## src/rtl/controle_reproducao_m_pkg.sv

```systemverilog
// Shared definitions for the melody player playback controller: state encoding and default
// debounce sizing.
package controle_reproducao_m_pkg;

    typedef enum logic [1:0] {
        OCIOSO  = 2'd0,
        TOCANDO = 2'd1,
        PAUSADO = 2'd2
    } state_t;

    localparam int LP_DEBOUNCE_DEFAULT = 1_000_000;
    localparam int LP_CNT_W_DEFAULT    = 20;

    // Encoding 2'd3 is unused; the FSM treats it as a fault and recovers to OCIOSO.
    function automatic logic is_legal_state(input logic [1:0] s);
        return (s != 2'd3);
    endfunction

endpackage

```

## src/rtl/controle_reproducao_m_if.sv

```systemverilog
// Board/sequencer-facing signals of the playback controller, with the controller on the
// slave side and the buttons/sequencer on the master side.
interface controle_reproducao_m_if;
    import controle_reproducao_m_pkg::*;

    logic play_btn;
    logic stop_btn;
    logic Fim_musica;
    logic Play_out;
    logic stop_out;
    logic Tocando;
    logic Pausado;

    modport master (
        output play_btn,
        output stop_btn,
        output Fim_musica,
        input  Play_out,
        input  stop_out,
        input  Tocando,
        input  Pausado
    );

    modport slave (
        input  play_btn,
        input  stop_btn,
        input  Fim_musica,
        output Play_out,
        output stop_out,
        output Tocando,
        output Pausado
    );

endinterface

```

## src/rtl/controle_reproducao_m_debounce.sv

```systemverilog
// Push-button conditioner: 2-FF synchronizer, polarity normalisation, stability counter and a
// single-cycle registered pulse on each accepted press.
module debounce_m
    import controle_reproducao_m_pkg::*;
#(
    parameter int DEBOUNCE_CYCLES = LP_DEBOUNCE_DEFAULT,
    parameter int CNT_W           = LP_CNT_W_DEFAULT,
    parameter bit BTN_ACTIVE_LOW  = 1'b1
) (
    input  logic i_clk,
    input  logic i_rst,
    input  logic i_btn,
    output logic o_press
);

    if (DEBOUNCE_CYCLES < 2 || (DEBOUNCE_CYCLES - 1) >= (2 ** CNT_W)) begin : g_param_check
        $error("debounce_m: DEBOUNCE_CYCLES must be >= 2 and DEBOUNCE_CYCLES-1 must fit in CNT_W bits");
    end

    localparam logic [CNT_W-1:0] LP_LAST = CNT_W'(DEBOUNCE_CYCLES - 1);
    // Raw level of a released button; the synchronizer resets to it so no false edge follows reset.
    localparam logic LP_IDLE = BTN_ACTIVE_LOW ? 1'b1 : 1'b0;

    logic             r_sync1;
    logic             r_sync2;
    logic             r_level;
    logic             r_level_d;
    logic             r_press;
    logic [CNT_W-1:0] r_cnt;
    logic             w_pressed;

    assign w_pressed = BTN_ACTIVE_LOW ? ~r_sync2 : r_sync2;

    always_ff @(posedge i_clk) begin
        if (i_rst) begin
            r_sync1   <= LP_IDLE;
            r_sync2   <= LP_IDLE;
            r_level   <= 1'b0;
            r_level_d <= 1'b0;
            r_press   <= 1'b0;
            r_cnt     <= '0;
        end else begin
            r_sync1   <= i_btn;
            r_sync2   <= r_sync1;
            r_level_d <= r_level;
            r_press   <= r_level & ~r_level_d;
            if (w_pressed == r_level) begin
                r_cnt <= '0;
            end else if (r_cnt == LP_LAST) begin
                r_level <= w_pressed;
                r_cnt   <= '0;
            end else begin
                r_cnt <= r_cnt + CNT_W'(1);
            end
        end
    end

    assign o_press = r_press;

endmodule

```

## src/rtl/controle_reproducao_m.sv

```systemverilog
// Playback control stage: debounces play/stop buttons and runs the OCIOSO/TOCANDO/PAUSADO
// state machine that drives the sequencer's Play_in level and stop_in pulse.
module controle_reproducao_m
    import controle_reproducao_m_pkg::*;
#(
    parameter int DEBOUNCE_CYCLES = LP_DEBOUNCE_DEFAULT,
    parameter int CNT_W           = LP_CNT_W_DEFAULT,
    parameter bit BTN_ACTIVE_LOW  = 1'b1
) (
    input  logic                        Clk,
    input  logic                        Reset,
    controle_reproducao_m_if.slave      bus
);

    if (DEBOUNCE_CYCLES < 2 || (DEBOUNCE_CYCLES - 1) >= (2 ** CNT_W)) begin : g_param_check
        $error("controle_reproducao_m: DEBOUNCE_CYCLES must be >= 2 and DEBOUNCE_CYCLES-1 must fit in CNT_W bits");
    end

    logic   w_press_play;
    logic   w_press_stop;
    state_t r_state;
    state_t w_state_next;
    logic   w_stop_next;
    logic   r_play_out;
    logic   r_stop_out;
    logic   r_tocando;
    logic   r_pausado;

    debounce_m #(
        .DEBOUNCE_CYCLES (DEBOUNCE_CYCLES),
        .CNT_W           (CNT_W),
        .BTN_ACTIVE_LOW  (BTN_ACTIVE_LOW)
    ) u_deb_play (
        .i_clk   (Clk),
        .i_rst   (Reset),
        .i_btn   (bus.play_btn),
        .o_press (w_press_play)
    );

    debounce_m #(
        .DEBOUNCE_CYCLES (DEBOUNCE_CYCLES),
        .CNT_W           (CNT_W),
        .BTN_ACTIVE_LOW  (BTN_ACTIVE_LOW)
    ) u_deb_stop (
        .i_clk   (Clk),
        .i_rst   (Reset),
        .i_btn   (bus.stop_btn),
        .o_press (w_press_stop)
    );

    // Priority: stop > end of song > play. A stop pulse is suppressed when the previous cycle
    // already issued one, so the sequencer never sees stop_in high on two consecutive cycles.
    always_comb begin
        w_state_next = r_state;
        w_stop_next  = 1'b0;
        if (!is_legal_state(r_state)) begin
            w_state_next = OCIOSO;
        end else if (w_press_stop) begin
            w_state_next = OCIOSO;
            w_stop_next  = ~r_stop_out;
        end else if (bus.Fim_musica && (r_state == TOCANDO)) begin
            w_state_next = OCIOSO;
            w_stop_next  = ~r_stop_out;
        end else if (w_press_play) begin
            case (r_state)
                OCIOSO:  w_state_next = TOCANDO;
                TOCANDO: w_state_next = PAUSADO;
                PAUSADO: w_state_next = TOCANDO;
                default: w_state_next = OCIOSO;
            endcase
        end
    end

    always_ff @(posedge Clk) begin
        if (Reset) begin
            r_state    <= OCIOSO;
            r_play_out <= 1'b0;
            r_stop_out <= 1'b0;
            r_tocando  <= 1'b0;
            r_pausado  <= 1'b0;
        end else begin
            r_state    <= w_state_next;
            r_play_out <= (w_state_next == TOCANDO);
            r_stop_out <= w_stop_next;
            r_tocando  <= (w_state_next == TOCANDO);
            r_pausado  <= (w_state_next == PAUSADO);
        end
    end

    assign bus.Play_out = r_play_out;
    assign bus.stop_out = r_stop_out;
    assign bus.Tocando  = r_tocando;
    assign bus.Pausado  = r_pausado;

endmodule

```

## src/flat_wrapper.sv

```systemverilog
// flat-port wrapper written by rule: the top's interface ports become plain ports
module controle_reproducao_m_flat import controle_reproducao_m_pkg::*;
#(
    parameter int DEBOUNCE_CYCLES = LP_DEBOUNCE_DEFAULT,
    parameter int CNT_W           = LP_CNT_W_DEFAULT,
    parameter bit BTN_ACTIVE_LOW  = 1'b1
)
  (Clk, Reset, bus_play_btn, bus_stop_btn, bus_Fim_musica, bus_Play_out, bus_stop_out, bus_Tocando, bus_Pausado);
  controle_reproducao_m_if bus_i ();
  input  logic Clk;
  input  logic Reset;
  input wire logic [$bits(bus_i.play_btn)-1:0] bus_play_btn;
  input wire logic [$bits(bus_i.stop_btn)-1:0] bus_stop_btn;
  input wire logic [$bits(bus_i.Fim_musica)-1:0] bus_Fim_musica;
  output wire logic [$bits(bus_i.Play_out)-1:0] bus_Play_out;
  output wire logic [$bits(bus_i.stop_out)-1:0] bus_stop_out;
  output wire logic [$bits(bus_i.Tocando)-1:0] bus_Tocando;
  output wire logic [$bits(bus_i.Pausado)-1:0] bus_Pausado;
  assign bus_i.play_btn = bus_play_btn;
  assign bus_i.stop_btn = bus_stop_btn;
  assign bus_i.Fim_musica = bus_Fim_musica;
  assign bus_Play_out = bus_i.Play_out;
  assign bus_stop_out = bus_i.stop_out;
  assign bus_Tocando = bus_i.Tocando;
  assign bus_Pausado = bus_i.Pausado;
  controle_reproducao_m #(.DEBOUNCE_CYCLES(DEBOUNCE_CYCLES), .CNT_W(CNT_W), .BTN_ACTIVE_LOW(BTN_ACTIVE_LOW)) u_core (.Clk(Clk), .Reset(Reset), .bus(bus_i));
endmodule
```

## config.mk

```make
export PLATFORM = ihp-sg13g2
export DESIGN_NAME = controle_reproducao_m_flat
export DESIGN_NICKNAME = d
export VERILOG_FILES = /design/src/rtl/controle_reproducao_m_pkg.sv /design/src/rtl/controle_reproducao_m_if.sv /design/src/rtl/controle_reproducao_m_debounce.sv /design/src/rtl/controle_reproducao_m.sv /design/src/flat_wrapper.sv
export SDC_FILE = /design/constraint.sdc
export NUM_CORES = 1
export LEC_CHECK = 0
export ABC_AREA = 1
export ABC_CLOCK_PERIOD_IN_PS = 2050
export BUFFER_PORTS_ARGS = -buffer_cell sg13g2_buf_2
export CAP_MARGIN = 5
export CORE_MARGIN = 20
export CORE_UTILIZATION = 30
export CTS_CLUSTER_DIAMETER = 30
export DETAILED_ROUTE_END_ITERATION = 7
export PLACE_DENSITY = 0.42
export SETUP_SLACK_MARGIN = 0.4
export SLEW_MARGIN = 20
export SYNTH_ARGS = -nofsm -noshare
export SYNTH_HDL_FRONTEND = slang
export SYNTH_SLANG_ARGS = --single-unit
```

## constraint.sdc

```tcl
create_clock -name Clk -period 2.05 [get_ports Clk]
set_clock_uncertainty 0.15 [all_clocks]
set_input_delay 0.205 -clock Clk [delete_from_list [all_inputs] [get_ports Clk]]
set_output_delay 0.205 -clock Clk [all_outputs]
set_load 0.02 [all_outputs]
```

## ihp-sg13g2_excerpts/config.mk

```make
# From ihp-sg13g2/config.mk (excerpt)
# The design's config.mk overrides what is set with ?=.
export DONT_USE_CELLS += \
sg13g2_lgcp_1 \
sg13g2_sighold \
sg13g2_slgcp_1 \
sg13g2_dfrbp_2
export MIN_ROUTING_LAYER    ?= Metal2
export MAX_ROUTING_LAYER    ?= Metal5
```

## ihp-sg13g2_excerpts/tech.lef

```lef
# From ihp-sg13g2/lef/sg13g2_tech.lef (excerpt)
LAYER Metal2
  TYPE ROUTING ;
  DIRECTION VERTICAL ;
  PITCH 0.48 ;
  WIDTH 0.20 ;
END Metal2
LAYER Metal3
  TYPE ROUTING ;
  DIRECTION HORIZONTAL ;
  PITCH 0.42 ;
  WIDTH 0.20 ;
END Metal3
LAYER Metal4
  TYPE ROUTING ;
  DIRECTION VERTICAL ;
  PITCH 0.48 ;
  WIDTH 0.20 ;
END Metal4
LAYER Metal5
  TYPE ROUTING ;
  DIRECTION HORIZONTAL ;
  PITCH 0.42 ;
  WIDTH 0.20 ;
END Metal5
# From ihp-sg13g2/lef/sg13g2_stdcell.lef (excerpt)
SITE CoreSite
  CLASS CORE ;
  SIZE 0.48 BY 3.78 ;
END CoreSite
```

## ihp-sg13g2_excerpts/setRC.tcl

```tcl
# From ihp-sg13g2/setRC.tcl (excerpt)
# Resistance in kohm and capacitance in pF, per um of wire. Final timing uses extracted values instead.
set_layer_rc -layer Metal2 -resistance 2.53519E-03 -capacitance 1.69121E-04
set_layer_rc -layer Metal3 -resistance 1.54329E-03 -capacitance 1.82832E-04
set_layer_rc -layer Metal4 -resistance 6.31424E-04 -capacitance 1.66454E-04
set_layer_rc -layer Metal5 -resistance 6.84051E-04 -capacitance 8.57431E-05
set_wire_rc -signal -resistance 2.07259E-03 -capacitance 1.73072E-04
set_wire_rc -clock -resistance 2.48603E-03 -capacitance 1.44812E-04
```

## ihp-sg13g2_excerpts/cells.lib

```liberty
/* An excerpt, not the whole library; the values are those that the flow read. It holds, for a
   selection of cell families, the type with the most instances after synthesis of run 1. Some cells
   of the worst setup path after layout of run 1 are included. Delay tables are given for some arcs
   of that path. The other tables are samples, cut to their first index points. Everything else is
   left out. */
/* ihp-sg13g2/lib/sg13g2_stdcell_typ_1p20V_25C.lib */
library (sg13g2_stdcell_typ_1p20V_25C) {
  delay_model : table_lookup;
  capacitive_load_unit (1,pf);
  leakage_power_unit : "1pW";
  time_unit : "1ns";
  voltage_unit : "1V";
  nom_temperature : 25;
  nom_voltage : 1.2;
  operating_conditions (sg13g2_stdcell_typ_1p20V_25C) {
    process : 1;
    temperature : 25;
    voltage : 1.2;
  }
  power_lut_template (POWER_7x7ds1) {
    variable_1 : input_transition_time;
    variable_2 : total_output_net_capacitance;
  }
  lu_table_template (TIMING_DELAY_7x7ds1) {
    variable_1 : input_net_transition;
    variable_2 : total_output_net_capacitance;
  }
  power_lut_template (passive_POWER_7x1ds1) {
    variable_1 : input_transition_time;
  }
  cell (sg13g2_buf_1) {
    area : 7.2576;
    pin (X) {
      direction : "output";
      function : "A";
      timing () {
        related_pin : "A";
        timing_sense : positive_unate;
        timing_type : combinational;
        cell_rise (TIMING_DELAY_7x7ds1) {
          index_1 ("0.0186, 0.0966, 0.174, 0.3294, 0.6408, 1.263, 2.5074");
          index_2 ("0.001, 0.0234, 0.039, 0.0648, 0.108, 0.18, 0.3");
          values ( \
            "0.0497009, 0.115315, 0.158891, 0.230819, 0.350969, 0.551218, 0.884669", \
            "0.0829743, 0.149228, 0.192875, 0.26469, 0.385024, 0.585176, 0.91895", \
            "0.103788, 0.170779, 0.214343, 0.286279, 0.406452, 0.606907, 0.940268", \
            "0.132908, 0.202704, 0.246186, 0.317797, 0.437829, 0.63809, 0.971759", \
            "0.172056, 0.249008, 0.292117, 0.363637, 0.483223, 0.683356, 1.01661", \
            "0.224761, 0.315172, 0.358203, 0.429152, 0.5489, 0.747993, 1.08054", \
            "0.295565, 0.406667, 0.45348, 0.525325, 0.64542, 0.845755, 1.1786" \
          );
        }
      }
    }
    pin (A) {
      direction : "input";
      capacitance : 0.00226339;
    }
  }
  cell (sg13g2_dfrbpq_1) {
    area : 48.9888;
    cell_leakage_power : 510.516;
    pin (Q) {
      direction : "output";
      function : "IQ";
      timing () {
        related_pin : "CLK";
        timing_sense : non_unate;
        timing_type : rising_edge;
        cell_rise (TIMING_DELAY_7x7ds1) {
          index_1 ("0.0186, 0.0966, 0.174, 0.3294, 0.6408, 1.263, 2.5074");
          index_2 ("0.001, 0.0234, 0.039, 0.0648, 0.108, 0.18, 0.3");
          values ( \
            "0.156312, 0.221556, 0.264872, 0.336742, 0.456284, 0.655461, 0.98727", \
            "0.193883, 0.259702, 0.303134, 0.374646, 0.494267, 0.693571, 1.02603", \
            "0.219552, 0.28525, 0.328671, 0.400172, 0.519756, 0.718981, 1.05283", \
            "0.258003, 0.323679, 0.367198, 0.438686, 0.558207, 0.75734, 1.0894", \
            "0.313349, 0.378983, 0.422406, 0.494019, 0.613563, 0.812697, 1.14462", \
            "0.389671, 0.455303, 0.498808, 0.570266, 0.689911, 0.889149, 1.22102", \
            "0.492522, 0.55849, 0.601935, 0.673454, 0.793027, 0.992345, 1.32417" \
          );
        }
      }
    }
    pin (CLK) {
      direction : "input";
      capacitance : 0.00276968;
      internal_power () {
        rise_power (passive_POWER_7x1ds1) {
          index_1 ("0.0186, 0.0966");
          values ( \
            "0.0110468, 0.0106605" \
          );
        }
      }
    }
    pin (D) {
      direction : "input";
      capacitance : 0.00141962;
    }
    pin (RESET_B) {
      direction : "input";
      capacitance : 0.00508666;
    }
    ff (IQ,IQN) {
      clear : "RESET_B'";
      clocked_on : "CLK";
      next_state : "D";
    }
  }
  cell (sg13g2_inv_1) {
    area : 5.4432;
    cell_leakage_power : 63.0032;
    pin (Y) {
      direction : "output";
      function : "!(A)";
    }
    pin (A) {
      direction : "input";
      capacitance : 0.00286745;
    }
  }
  cell (sg13g2_nand2_1) {
    area : 7.2576;
    cell_leakage_power : 81.2456;
    pin (Y) {
      direction : "output";
      function : "!(A*B)";
    }
    pin (A) {
      direction : "input";
      capacitance : 0.00288593;
    }
    pin (B) {
      direction : "input";
      capacitance : 0.00297812;
    }
  }
  cell (sg13g2_nor2_1) {
    area : 7.2576;
    cell_leakage_power : 82.9235;
    pin (Y) {
      direction : "output";
      function : "!(A+B)";
      internal_power () {
        related_pin : "B";
        rise_power (POWER_7x7ds1) {
          index_1 ("0.0186, 0.0966");
          index_2 ("0.001, 0.0234");
          values ( \
            "0.00214703, 0.00254861", \
            "0.00206685, 0.00230515" \
          );
        }
      }
    }
    pin (A) {
      direction : "input";
      capacitance : 0.00304068;
    }
    pin (B) {
      direction : "input";
      capacitance : 0.00291906;
    }
  }
  cell (sg13g2_nor3_2) {
    area : 16.3296;
    pin (Y) {
      direction : "output";
      function : "!(A+B+C)";
      timing () {
        related_pin : "C";
        timing_sense : negative_unate;
        timing_type : combinational;
        cell_rise (TIMING_DELAY_7x7ds1) {
          index_1 ("0.0186, 0.0966, 0.174, 0.3294, 0.6408, 1.263, 2.5074");
          index_2 ("0.001, 0.0468, 0.078, 0.1296, 0.216, 0.36, 0.6");
          values ( \
            "0.0462979, 0.253526, 0.390759, 0.617562, 0.997037, 1.62928, 2.68308", \
            "0.0695274, 0.282839, 0.420789, 0.648393, 1.02916, 1.66096, 2.71514", \
            "0.0837911, 0.313448, 0.451341, 0.678827, 1.05892, 1.69223, 2.74592", \
            "0.103388, 0.372808, 0.514885, 0.74282, 1.1224, 1.75539, 2.80949", \
            "0.131708, 0.469908, 0.631673, 0.872589, 1.25616, 1.88833, 2.94145", \
            "0.171893, 0.606864, 0.806901, 1.08925, 1.50625, 2.1514, 3.20189", \
            "0.229713, 0.794729, 1.05377, 1.40776, 1.91268, 2.63493, 3.73142" \
          );
        }
      }
    }
    pin (A) {
      direction : "input";
      capacitance : 0.00575969;
    }
    pin (B) {
      direction : "input";
      capacitance : 0.0057518;
    }
    pin (C) {
      direction : "input";
      capacitance : 0.00557185;
    }
  }
}
```

Yosys cells after proc, flatten, opt, wreduce, memory -nomap -nowiden
Cells that the tools add are included.

storage, ports and cells
  register bits = 55
  input bits = 5
  output and inout bits = 4
  logic and storage cells = 52

cells by class
  $add $sub $neg = 2
  equality and inequality tests = 9
  multiplexer cells = 7
  bitwise logic cells = 10
  reduce and logical (&&, ||, !) cells = 8

operator list
  operator                 number
  $add A20 B1 Y20 const B  2
  $eq A20 B20 Y1 const B   2
  $mux W2                  4
  $not A1 Y1               8
  $reduce_or A3 Y1         2
  $eq A2 B1 Y1 const B     2
  $eq A2 B2 Y1 const B     2
  $pmux W2 S2              1
  $reduce_and A2 Y1        2
  $reduce_or A2 Y1         2
  $and A1 B1 Y1            2
  $eq A1 B1 Y1             2
  $logic_not A2 Y1         1
  $mux W1                  2
  $ne A2 B2 Y1 const B     1
  $logic_and A1 B1 Y1      1

Logic depth before layout (Yosys ltp)
Gate-level depths: netlist of run 1.

  depth after elaboration = 8
  gate-level depth with buffers = 13
  gate-level depth less buffers = 13

Modules after synthesis
A second synthesis of run 1 with hierarchy kept.

second synthesis, totals
  cells, all modules = 267
  area total of the unflattened synthesis = 4416.2 um^2

modules (own cells, without submodules)
  module                 instances  cells an instance  area an instance (um^2)  sequential area each (um^2)
  debounce_m             2          121                2026.7                   1224.7
  controle_reproducao_m  1          25                 362.9                    147.0

Least setup slack after synthesis of run 1
OpenSTA, ideal clock, no wires.

  kind = reg2reg
  start = register u_core.u_deb_play.r_cnt[0]
  end = register u_core.u_deb_play.r_cnt[19]
  setup time = 0.119 ns
  arrival = 1.346 ns
  required time = 1.781 ns
  slack = 0.434 ns
  stages on the path, launching flop included = 10
  buffers on the path = 0
  clock period less this slack = 1.616 ns
  path through = dfrbpq_1 -> nand3_1 -> nor3_2 -> nand4_1 -> nor3_2 -> nand4_1 -> nor3_2 -> nand3_1 -> nand2b_2 -> nor2b_2

between the ends
  cells in the longest elaborated chain, start to end = 2
  elaborated cells between the ends (all ways) = 3
  classes of those cells = 1 x add/sub; 1 x eq/ne; 1 x reduce/logical

ends and longest elaborated chain
  item                                                     line                                  RTL
  from (decl)                                              controle_reproducao_m_debounce.sv:29  logic [CNT_W-1:0] r_cnt;
  from (signal assigned)                                   controle_reproducao_m_debounce.sv:53  r_cnt <= r_cnt + CNT_W'(1);
  branches (longest 2 deep; another with $add A20 B1 Y20)  n/a

Several ways; the timed one is not identified.
A chain may end at the register's enable or synchronous reset.

Worst setup path after layout of run 1
  start = register u_core.u_deb_play.r_cnt[2]
  end = register u_core.u_deb_play.r_cnt[5]

The elaborated chain is that of the path after synthesis.

Use of the excerpt's cells after synthesis of run 1
cells by type
  cell type         number  area (um^2)
  dfrbpq_1          53      2596.4
  nor2_1            50      362.9
  inv_1             41      223.2
  nand2_1           19      137.9
  nor3_2            7       114.3
  buf_1             4       29.0
  other types (18)  94      912.6
  all cells         268     4376.3

Cell delays on the worst setup path of the routed design of run 1
Extracted parasitics: loads include the wires, and delays are computed at the effective capacitance, not at the whole load.

launch
  kind = reg2reg
  launch clock arrival = 0.2313 ns

arc by arc
  cell type  pins    edges       input wire delay (ns)  slew at the input (ns)  fanout  output load (pF)  cell delay (ns)
  dfrbpq_1   CLK->Q  rise->rise  0.0000                 0.0478                  2       0.0081            0.1910
  nand3_1    B->Y    rise->fall  0.0001                 0.0427                  2       0.0100            0.1167
  nor3_2     C->Y    fall->rise  0.0001                 0.1038                  3       0.0136            0.1301
  buf_2      A->X    rise->rise  0.0002                 0.1262                  2       0.0080            0.1138
  buf_1      A->X    rise->rise  0.0001                 0.0324                  1       0.0039            0.0640
  buf_1      A->X    rise->rise  0.0000                 0.0260                  1       0.0040            0.0615
  buf_2      A->X    rise->rise  0.0000                 0.0261                  1       0.0085            0.0710
  buf_2      A->X    rise->rise  0.0002                 0.0288                  1       0.0093            0.0736
  buf_1      A->X    rise->rise  0.0002                 0.0304                  1       0.0061            0.0698
  buf_1      A->X    rise->rise  0.0001                 0.0343                  1       0.0032            0.0629
  buf_1      A->X    rise->rise  0.0000                 0.0236                  1       0.0048            0.0628
  buf_1      A->X    rise->rise  0.0001                 0.0289                  1       0.0033            0.0608
  buf_1      A->X    rise->rise  0.0000                 0.0237                  1       0.0060            0.0664
  buf_1      A->X    rise->rise  0.0001                 0.0334                  1       0.0051            0.0679
  buf_1      A->X    rise->rise  0.0000                 0.0304                  1       0.0038            0.0628
  buf_1      A->X    rise->rise  0.0000                 0.0255                  1       0.0039            0.0612
  buf_1      A->X    rise->rise  0.0000                 0.0259                  1       0.0045            0.0631
  buf_1      A->X    rise->rise  0.0000                 0.0281                  1       0.0041            0.0628
  nor2_1     B->Y    rise->fall  0.0000                 0.0266                  1       0.0037            0.0306
  nor3_1     B->Y    fall->rise  0.0000                 0.0290                  1       0.0021            0.0846

at the end point
  arrival = 1.8102 ns
  required time = 2.0099 ns
  slack = 0.1996 ns

==> tab_implementation.tex, run 1 <==
\begin{tabular}{lr}
\hline
Metric & Value \\
\hline
\multicolumn{2}{l}{\textbf{Synthesis}} \\
\quad Flops \& latches, synth & 53 \\
\quad YS warnings & 1 \\
\quad Cell area after synthesis & 4376 sq um \\
\quad Seq/Total Area, Yosys & 59.33\% \\
\quad Count of unique library cells instantiated by Yosys & 24 \\
\quad Number of instances in the synthesized netlist & 268 \\
\quad Post-Syn Area per Cell & 16.33 sq um \\
\multicolumn{2}{l}{\textbf{Finish}} \\
\quad Top flop regs & u\_core.u\_deb\_play.r\_cnt x20, u\_core.u\_deb\_stop.r\_cnt x20 \\
\quad Relative area change from synthesis to final layout & 27.20\% \\
\quad Antenna fix cells & 0 \\
\quad Utilization of the core after routing & 39.43\% \\
\quad Layout Cell Area excl Fill & 5567 sq um \\
\quad Nets & 404 \\
\quad Non-Filler Instances & 400 \\
\quad Layout cell share with drive strength beyond 1 & 16.75\% \\
\multicolumn{2}{l}{\textbf{GRT}} \\
\quad Grt total ovfl & 0 \\
\quad Overall track demand over capacity in global routing & 3.684\% \\
\quad Most used routing layer & Metal2 \\
\quad Metal4 track utilization from global routing & 0.1582\% \\
\quad Metal2 usage in global routing & 9.160\% \\
\quad Maximum number of pins on one net before global-route repair & 9 \\
\quad Vias in the first global route & 2004 \\
\quad Number of antenna violations at the first check in global routing & 0 \\
\quad First-pass GRT wire length & 10.92 mm \\
\quad Global-route Metal3 utilization & 5.831\% \\
\multicolumn{2}{l}{\textbf{Route}} \\
\quad DRC viols & 0 \\
\quad Wire length per cell after detailed routing & 16.15 microns \\
\quad Initial drt markers & 50 \\
\quad Antenna-violating nets left & 0 \\
\quad DR vias/cell & 4.738 \\
\quad Total number of vias & 1895 \\
\quad Wirelength, routed & 6.460 mm \\
\quad Number of detailed-routing iterations run before antenna repair & 4 \\
\multicolumn{2}{l}{\textbf{Worst hold path}} \\
\quad Depth of the worst hold-timing path & 3 \\
\quad Path category of the worst min-delay check & in -> reg \\
\multicolumn{2}{l}{\textbf{Setup path}} \\
\quad Crit path arrival time & 1810 ps \\
\quad Top fanout value on the critical path & 3 \\
\quad Classification of the worst setup path & reg -> reg \\
\quad Type of element launching the critical path & register \\
\quad Required @ worst endpoint & 2010 ps \\
\quad Cell count of the worst reg-to-reg path & 19 \\
\quad Critical path capture point type & register \\
\multicolumn{2}{l}{\textbf{Placement}} \\
\quad Number of placed instances with taps included & 328 \\
\quad Worst-case setup slack after placement & 157.1 ps \\
\quad Final RePlAce weighted congestion & 0.4531 \\
\quad Placed inst area & 4826 sq um \\
\quad Number of port buffers & 8 \\
\quad Dpl hpwl & 4.141 mm \\
\multicolumn{2}{l}{\textbf{CTS}} \\
\quad Clock buffer count from CTS & 9 \\
\quad Maximum root-to-sink buffer count & 2 \\
\quad Clock-pin slew of the registers on the worst-case setup and hold paths & 50 ps \\
\quad Clock tree from TritonCTS & done \\
\quad Clock net sink count & 53 \\
\quad Root buffer cell & sg13g2\_buf\_4 \\
\quad Clock latency of the later-clocked register in the worst-skew pair & 240 ps \\
\quad Deepest level of the CTS H-tree & 3 \\
\multicolumn{2}{l}{\textbf{Die}} \\
\quad Count of inserted tapcells & 0 \\
\quad Y dimension of the die & 160.8 microns \\
\quad Top Ports & 9 \\
\quad Area of the core & 14120 sq um \\
\quad Placement row count & 31 \\
\quad Area of the die & 25850 sq um \\
\quad Horizontal extent of the die & 160.8 microns \\
\quad Initial core utilization & 31.00\% \\
\multicolumn{2}{l}{\textbf{Timing}} \\
\quad TNS Setup & 0 ps \\
\quad Unrepaired setup endpoints after global routing & true \\
\quad Final number of setup-violating endpoints & 0 \\
\quad Post-route clock period utilization & 90.26\% \\
\quad Max-fanout violation count & 0 \\
\quad Slew at the pin closest to its max-slew limit & 192.6 ps \\
\quad Final Hold Vio Count & 0 \\
\quad Post-layout min period & 1850 ps \\
\quad Max-slew violations & 0 \\
\quad Maximum clock frequency & 540.4 MHz \\
\quad Relative slew slack & 92.32\% \\
\quad Final setup margin & 199.6 ps \\
\multicolumn{2}{l}{\textbf{Power}} \\
\quad Total power density per cell area & 326.4 nW/um\^{}2 \\
\quad Leak Pwr & 544.6 nW \\
\quad Worst supply voltage drop on vdd & 4.346 mV \\
\multicolumn{2}{l}{\textbf{Flow run}} \\
\quad Total of max-cap violations & 0 \\
\multicolumn{2}{l}{\textbf{Outcome}} \\
\quad Run status & finished clean \\
\hline
\end{tabular}
[cell usage after synthesis]
cell type / instances / share of area, %
sg13g2_nor2b_1: 6 / 1.2
sg13g2_inv_1: 41 / 5.1
sg13g2_xnor2_1: 1 / 0.33
sg13g2_a21oi_1: 10 / 2.1
sg13g2_nand2_2: 3 / 0.75
sg13g2_and2_1: 3 / 0.62
sg13g2_nand3_1: 6 / 1.2
sg13g2_dfrbpq_1: 53 / 59
sg13g2_nor2_1: 50 / 8.3
sg13g2_nor3_2: 7 / 2.6
sg13g2_nor3_1: 35 / 7.3
sg13g2_nand2_1: 19 / 3.2
sg13g2_a21o_1: 1 / 0.29
sg13g2_nand4_1: 6 / 1.5
sg13g2_nand2b_2: 2 / 0.66
sg13g2_o21ai_1: 4 / 0.83
sg13g2_nor4_1: 5 / 1.2
sg13g2_buf_1: 4 / 0.66
sg13g2_nand2b_1: 5 / 1.0
sg13g2_nor2b_2: 3 / 0.87
sg13g2_nor2_2: 1 / 0.25
sg13g2_inv_2: 1 / 0.17
sg13g2_tiehi: 1 / 0.17
sg13g2_or4_1: 1 / 0.33
[stage by stage]
stage	power, mW	hold slack [ps]
4_1_cts	1.844	13.72
3_5_place_dp	1.435	74.89
3_3_place_gp	1.435	77.04
6_report	1.817	37.27
2_1_floorplan	1.429	72.00
5_1_grt	1.881	44.38
[logic make-up (layout without fill, tap and decap cells)]
logic type / after synthesis / count (layout) / share of synthesized area [%]
xor gates and xnor gates: 1 / 1 / 0.3317
DFF: 53 / 53 / 59.33
other: 1 / 53 / 0.1658
buffers and inverters: 46 / 126 / 5.929
and+or+nand+nor: 152 / 152 / 31.05
AOI/OAI and AO/OA: 15 / 15 / 3.192
[cells in the final DEF (no fill, tap or decap), types with 8 or more instances in the layout]
cell / instances
sg13g2_tiehi: 53
sg13g2_buf_2: 17
sg13g2_nor3_2: 8
sg13g2_buf_4: 10
sg13g2_nor2_1: 44
sg13g2_nor3_1: 34
sg13g2_a21oi_1: 9
sg13g2_buf_1: 50
sg13g2_dfrbpq_1: 49
sg13g2_inv_1: 41
sg13g2_nand2_1: 15
[what timing repair did]
action                     in CTS  in global routing
resized for setup              14                 21
setup endpoints to repair      37                 35
hold buffers                    4                  0
pin swaps                      12                 15
hold endpoints to repair        5                  0
setup buffers                  44                 12
[routing by layer]
layer / vias to the layer above / wire, microns
Metal5: - / 0
Metal4: 0 / 102
Metal3: 13 / 2642
Metal2: 766 / 3716
Metal1: 1116 / -
[final cells by class]
type	instances	area (sq um)
Sequential cell	53	2604
Tie cell	53	384.7
Timing Repair Buffer	72	596.9
Inverter	42	243.1
Clock buffer	9	130.6
Multi-Input combinational cell	168	1591
Fill cell	923	8551
Clock inverter	3	16.33
[worst max-delay path, cell delays in order, from the launching register on]
cell and delay, ps:
sg13g2_dfrbpq_1 190, sg13g2_nand3_1 120, sg13g2_nor3_2 130, sg13g2_buf_2 110, sg13g2_buf_1 60, sg13g2_buf_1 60
sg13g2_buf_2 70, sg13g2_buf_2 70, sg13g2_buf_1 70, sg13g2_buf_1 60, sg13g2_buf_1 60, sg13g2_buf_1 60
sg13g2_buf_1 70, sg13g2_buf_1 70, sg13g2_buf_1 60, sg13g2_buf_1 60, sg13g2_buf_1 60, sg13g2_buf_1 60
sg13g2_nor2_1 30, sg13g2_nor3_1 80
[where the power goes]
part	switching (mW)	total, mW	internal (mW)
logic	0.0208	0.0315	0.0107
registers	0.00138	1.39	1.39
clock network	0.227	0.394	0.167
total	0.249	1.82	1.57
[worst paths after layout]
kind	endpoint	startpoint	slack [ps]
worst max-delay path	u_core.u_deb_play.r_cnt[5]$_SDFF_PP0_	u_core.u_deb_play.r_cnt[2]$_SDFF_PP0_	200
worst min-delay path	u_core.bus.stop_out$_SDFF_PP0_	bus_Fim_musica	40
worst max register to register	u_core.u_deb_play.r_cnt[5]$_SDFF_PP0_	u_core.u_deb_play.r_cnt[2]$_SDFF_PP0_	200
worst min register to register	u_core.u_deb_play.o_press$_SDFF_PP0_	u_core.u_deb_play.r_level_d$_SDFF_PP0_	90
No activity file was read; power rests on OpenSTA's default activity.
==> inputs of run 2 (changes only) <==
Settings changed: ABC_CLOCK_PERIOD_IN_PS 2050 to 2300.
Clock period 2.05 ns to 2.3 ns, I/O delays scaled along.
==> run 2 against run 1 <==
Effect of this change:
- wire length is 12% lower
- largest cell class unchanged
- cell count decreased by 11%
- sequential cell count unchanged
- critical endpoint is now u_core.u_deb_play.r_cnt[19]$_SDFF_PP0_
==> tab_implementation.tex, run 2 (same netlist as run 1, synthesis figures left out) <==
\begin{tabular}{lr}
\hline
Metric & Value \\
\hline
\multicolumn{2}{l}{\textbf{Outcome}} \\
\quad Run status & finished clean \\
\multicolumn{2}{l}{\textbf{GRT}} \\
\quad Maximum number of pins on one net before global-route repair & 9 (unchanged) \\
\quad Number of antenna violations at the first check in global routing & 0 (unchanged) \\
\quad First-pass GRT wire length & 9.734 mm (-11\%) \\
\quad Overall track demand over capacity in global routing & 3.314\% (-0.37 points) \\
\quad Vias in the first global route & 1780 (-11\%) \\
\quad Grt total ovfl & 0 (unchanged) \\
\multicolumn{2}{l}{\textbf{Die}} \\
\quad Top Ports & 9 (unchanged) \\
\quad Area of the die & 25850 sq um (unchanged) \\
\quad Placement row count & 31 (unchanged) \\
\quad Initial core utilization & 31.00\% (unchanged) \\
\quad Area of the core & 14120 sq um (unchanged) \\
\quad Count of inserted tapcells & 0 (unchanged) \\
\quad Horizontal extent of the die & 160.8 microns (unchanged) \\
\quad Y dimension of the die & 160.8 microns (unchanged) \\
\multicolumn{2}{l}{\textbf{Power}} \\
\quad Worst supply voltage drop on vdd & 2.156 mV (-50\%) \\
\quad Total power density per cell area & 313.4 nW/um\^{}2 (-4.0\%) \\
\quad Leak Pwr & 566.4 nW (+4.0\%) \\
\multicolumn{2}{l}{\textbf{Finish}} \\
\quad Top flop regs & u\_core.u\_deb\_play.r\_cnt x20, u\_core.u\_deb\_stop.r\_cnt x20 \\
\quad Top library cells by usage in the layout, fill and taps aside & 53 x sg13g2\_tiehi, 51 x sg13g2\_dfrbpq\_1, 49 x sg13g2\_nor2\_1, 44 x sg13g2\_inv\_1, 35 x sg13g2\_nor3\_1 \\
\quad Fill cells & 948 (+2.7\%) \\
\quad Layout cell share with drive strength beyond 1 & 12.08\% (-4.7 points) \\
\quad Utilization of the core after routing & 36.41\% (-3.0 points) \\
\quad Non-Filler Instances & 356 (-11\%) \\
\quad Antenna fix cells & 0 (unchanged) \\
\quad Most common library cell in the layout ignoring fill and taps & sg13g2\_tiehi \\
\quad Nets & 360 (-11\%) \\
\quad Relative area change from synthesis to final layout & 17.45\% \\
\multicolumn{2}{l}{\textbf{Timing}} \\
\quad Max-slew violations & 0 (unchanged) \\
\quad Maximum clock frequency & 550.8 MHz (+1.9\%) \\
\quad TNS Setup & 0 ps (unchanged) \\
\quad Max-fanout violation count & 0 (unchanged) \\
\quad Relative slew slack & 87.15\% (-5.2 points) \\
\quad Unrepaired setup endpoints after global routing & true \\
\quad Final number of setup-violating endpoints & 0 (unchanged) \\
\quad Post-route clock period utilization & 78.94\% (-11 points) \\
\quad Post-layout min period & 1816 ps (-34.69 ps) \\
\quad Slew at the pin closest to its max-slew limit & 322.1 ps (+129.5 ps) \\
\quad Worst hold margin & 33.59 ps (-3.678 ps) \\
\quad Final Hold Vio Count & 0 (unchanged) \\
\multicolumn{2}{l}{\textbf{CTS}} \\
\quad Clock tree from TritonCTS & done \\
\quad Clock buffer count from CTS & 9 (unchanged) \\
\quad Root buffer cell & sg13g2\_buf\_4 \\
\quad Clock-pin slew of the registers on the worst-case setup and hold paths & 50 ps (about the same) \\
\quad Clock net sink count & 53 (unchanged) \\
\quad Clock latency of the later-clocked register in the worst-skew pair & 240 ps (about the same) \\
\quad Maximum root-to-sink buffer count & 2 (unchanged) \\
\quad Deepest level of the CTS H-tree & 3 (unchanged) \\
\multicolumn{2}{l}{\textbf{Setup path}} \\
\quad Critical path capture point type & register \\
\quad Maximum cell stage delay along the critical path & 210 ps (+20 ps) \\
\quad Slowest stage cell, crit path & sg13g2\_dfrbpq\_2 \\
\quad Cell count of the worst reg-to-reg path & 10 (-9) \\
\quad Top fanout value on the critical path & 4 (+1) \\
\quad Type of element launching the critical path & register \\
\quad Classification of the worst setup path & reg -> reg \\
\quad Critical path's most frequent cell & sg13g2\_nor3\_2 \\
\quad Crit path arrival time & 1780 ps (-30 ps) \\
\quad CP cell instances & nand3\_1, nor3\_2, nand4\_1, nor3\_2, nand4\_1, nor3\_2, buf\_2, nand3\_1, nand2b\_2, nor2b\_2 \\
\quad Required @ worst endpoint & 2270 ps (+260 ps) \\
\multicolumn{2}{l}{\textbf{Placement}} \\
\quad Number of placed instances with taps included & 328 (unchanged) \\
\quad Dpl hpwl & 4.144 mm (about the same) \\
\quad Number of port buffers & 8 (unchanged) \\
\quad Final RePlAce weighted congestion & 0.4531 (unchanged) \\
\multicolumn{2}{l}{\textbf{Worst hold path}} \\
\quad Depth of the worst hold-timing path & 2 (-1) \\
\quad Path category of the worst min-delay check & in -> reg \\
\multicolumn{2}{l}{\textbf{Flow run}} \\
\quad Total of max-cap violations & 0 (unchanged) \\
\multicolumn{2}{l}{\textbf{Route}} \\
\quad Initial drt markers & 72 (+44\%) \\
\quad DRC viols & 0 (unchanged) \\
\quad Wirelength, routed & 5.704 mm (-12\%) \\
\quad Antenna-violating nets left & 0 (unchanged) \\
\quad Wire length per cell after detailed routing & 16.02 microns (-0.79\%) \\
\quad DR vias/cell & 4.747 (+0.20\%) \\
\quad Number of detailed-routing iterations run before antenna repair & 4 (unchanged) \\
\quad Total number of vias & 1690 (-11\%) \\
\hline
\end{tabular}
[run 2: cell type report]
cell class                      count  area [sq um]  area share [%]
Sequential cell                    53          2600           50.58
Multi-Input combinational cell    168          1537           29.90
Tie cell                           53         384.7           7.483
Timing Repair Buffer               28         241.3           4.695
Inverter                           42         230.4           4.483
Clock buffer                        9         130.6           2.541
Clock inverter                      3         16.33          0.3177
[run 2: per-layer routing]
metal	vias up	routed length, microns	track usage, %
Metal4	0	18	0
Metal1	1024	-	-
Metal3	8	2390	5.294
Metal5	-	0	0
Metal2	658	3294	8.316
[run 2: final timing paths]
path                                                              from                                      to  slack (ps)
worst max-delay path             u_core.u_deb_play.r_cnt[0]$_SDFF_PP0_  u_core.u_deb_play.r_cnt[19]$_SDFF_PP0_         480
worst min-delay path                                             Reset  u_core.u_deb_stop.r_level_d$_SDFF_PP0_          30
worst max register to register   u_core.u_deb_play.r_cnt[0]$_SDFF_PP0_  u_core.u_deb_play.r_cnt[19]$_SDFF_PP0_         480
worst min register to register  u_core.u_deb_stop.r_level_d$_SDFF_PP0_    u_core.u_deb_stop.o_press$_SDFF_PP0_          90
[run 2: per-stage QoR]
stage / area, sq um / worst slack, ps / power (mW)
final: 5140 / 484.3 / 1.611
after global routing: 5140 / 292.5 / 1.671
after CTS: 5024 / 387.4 / 1.638
after detailed placement: 4826 / 383.6 / 1.279
after global placement: 4826 / 405.6 / 1.279
after floorplan: 4754 / 684.3 / 1.274
[run 2: what timing repair did]
action | 4_1_cts | 5_1_grt
resized for setup | 1 | 5
setup endpoints to repair | 11 | 25
hold endpoints to repair | 2 | 0
setup buffers | 1 | 13
hold buffers | 2 | 0
pin swaps | 1 | 6
[run 2: where the power goes]
group / internal, mW / switching, mW
logic: 0.00674 / 0.0171
clock network: 0.148 / 0.198
registers: 1.24 / 0.00124
total: 1.39 / 0.216
[run 2: worst max-delay path, delay by kind of cell (launching register included)]
kind                   cells  cell delay [ps]
buffers and inverters      1              110
DFF                        1              210
and+or+nand+nor            9             1240
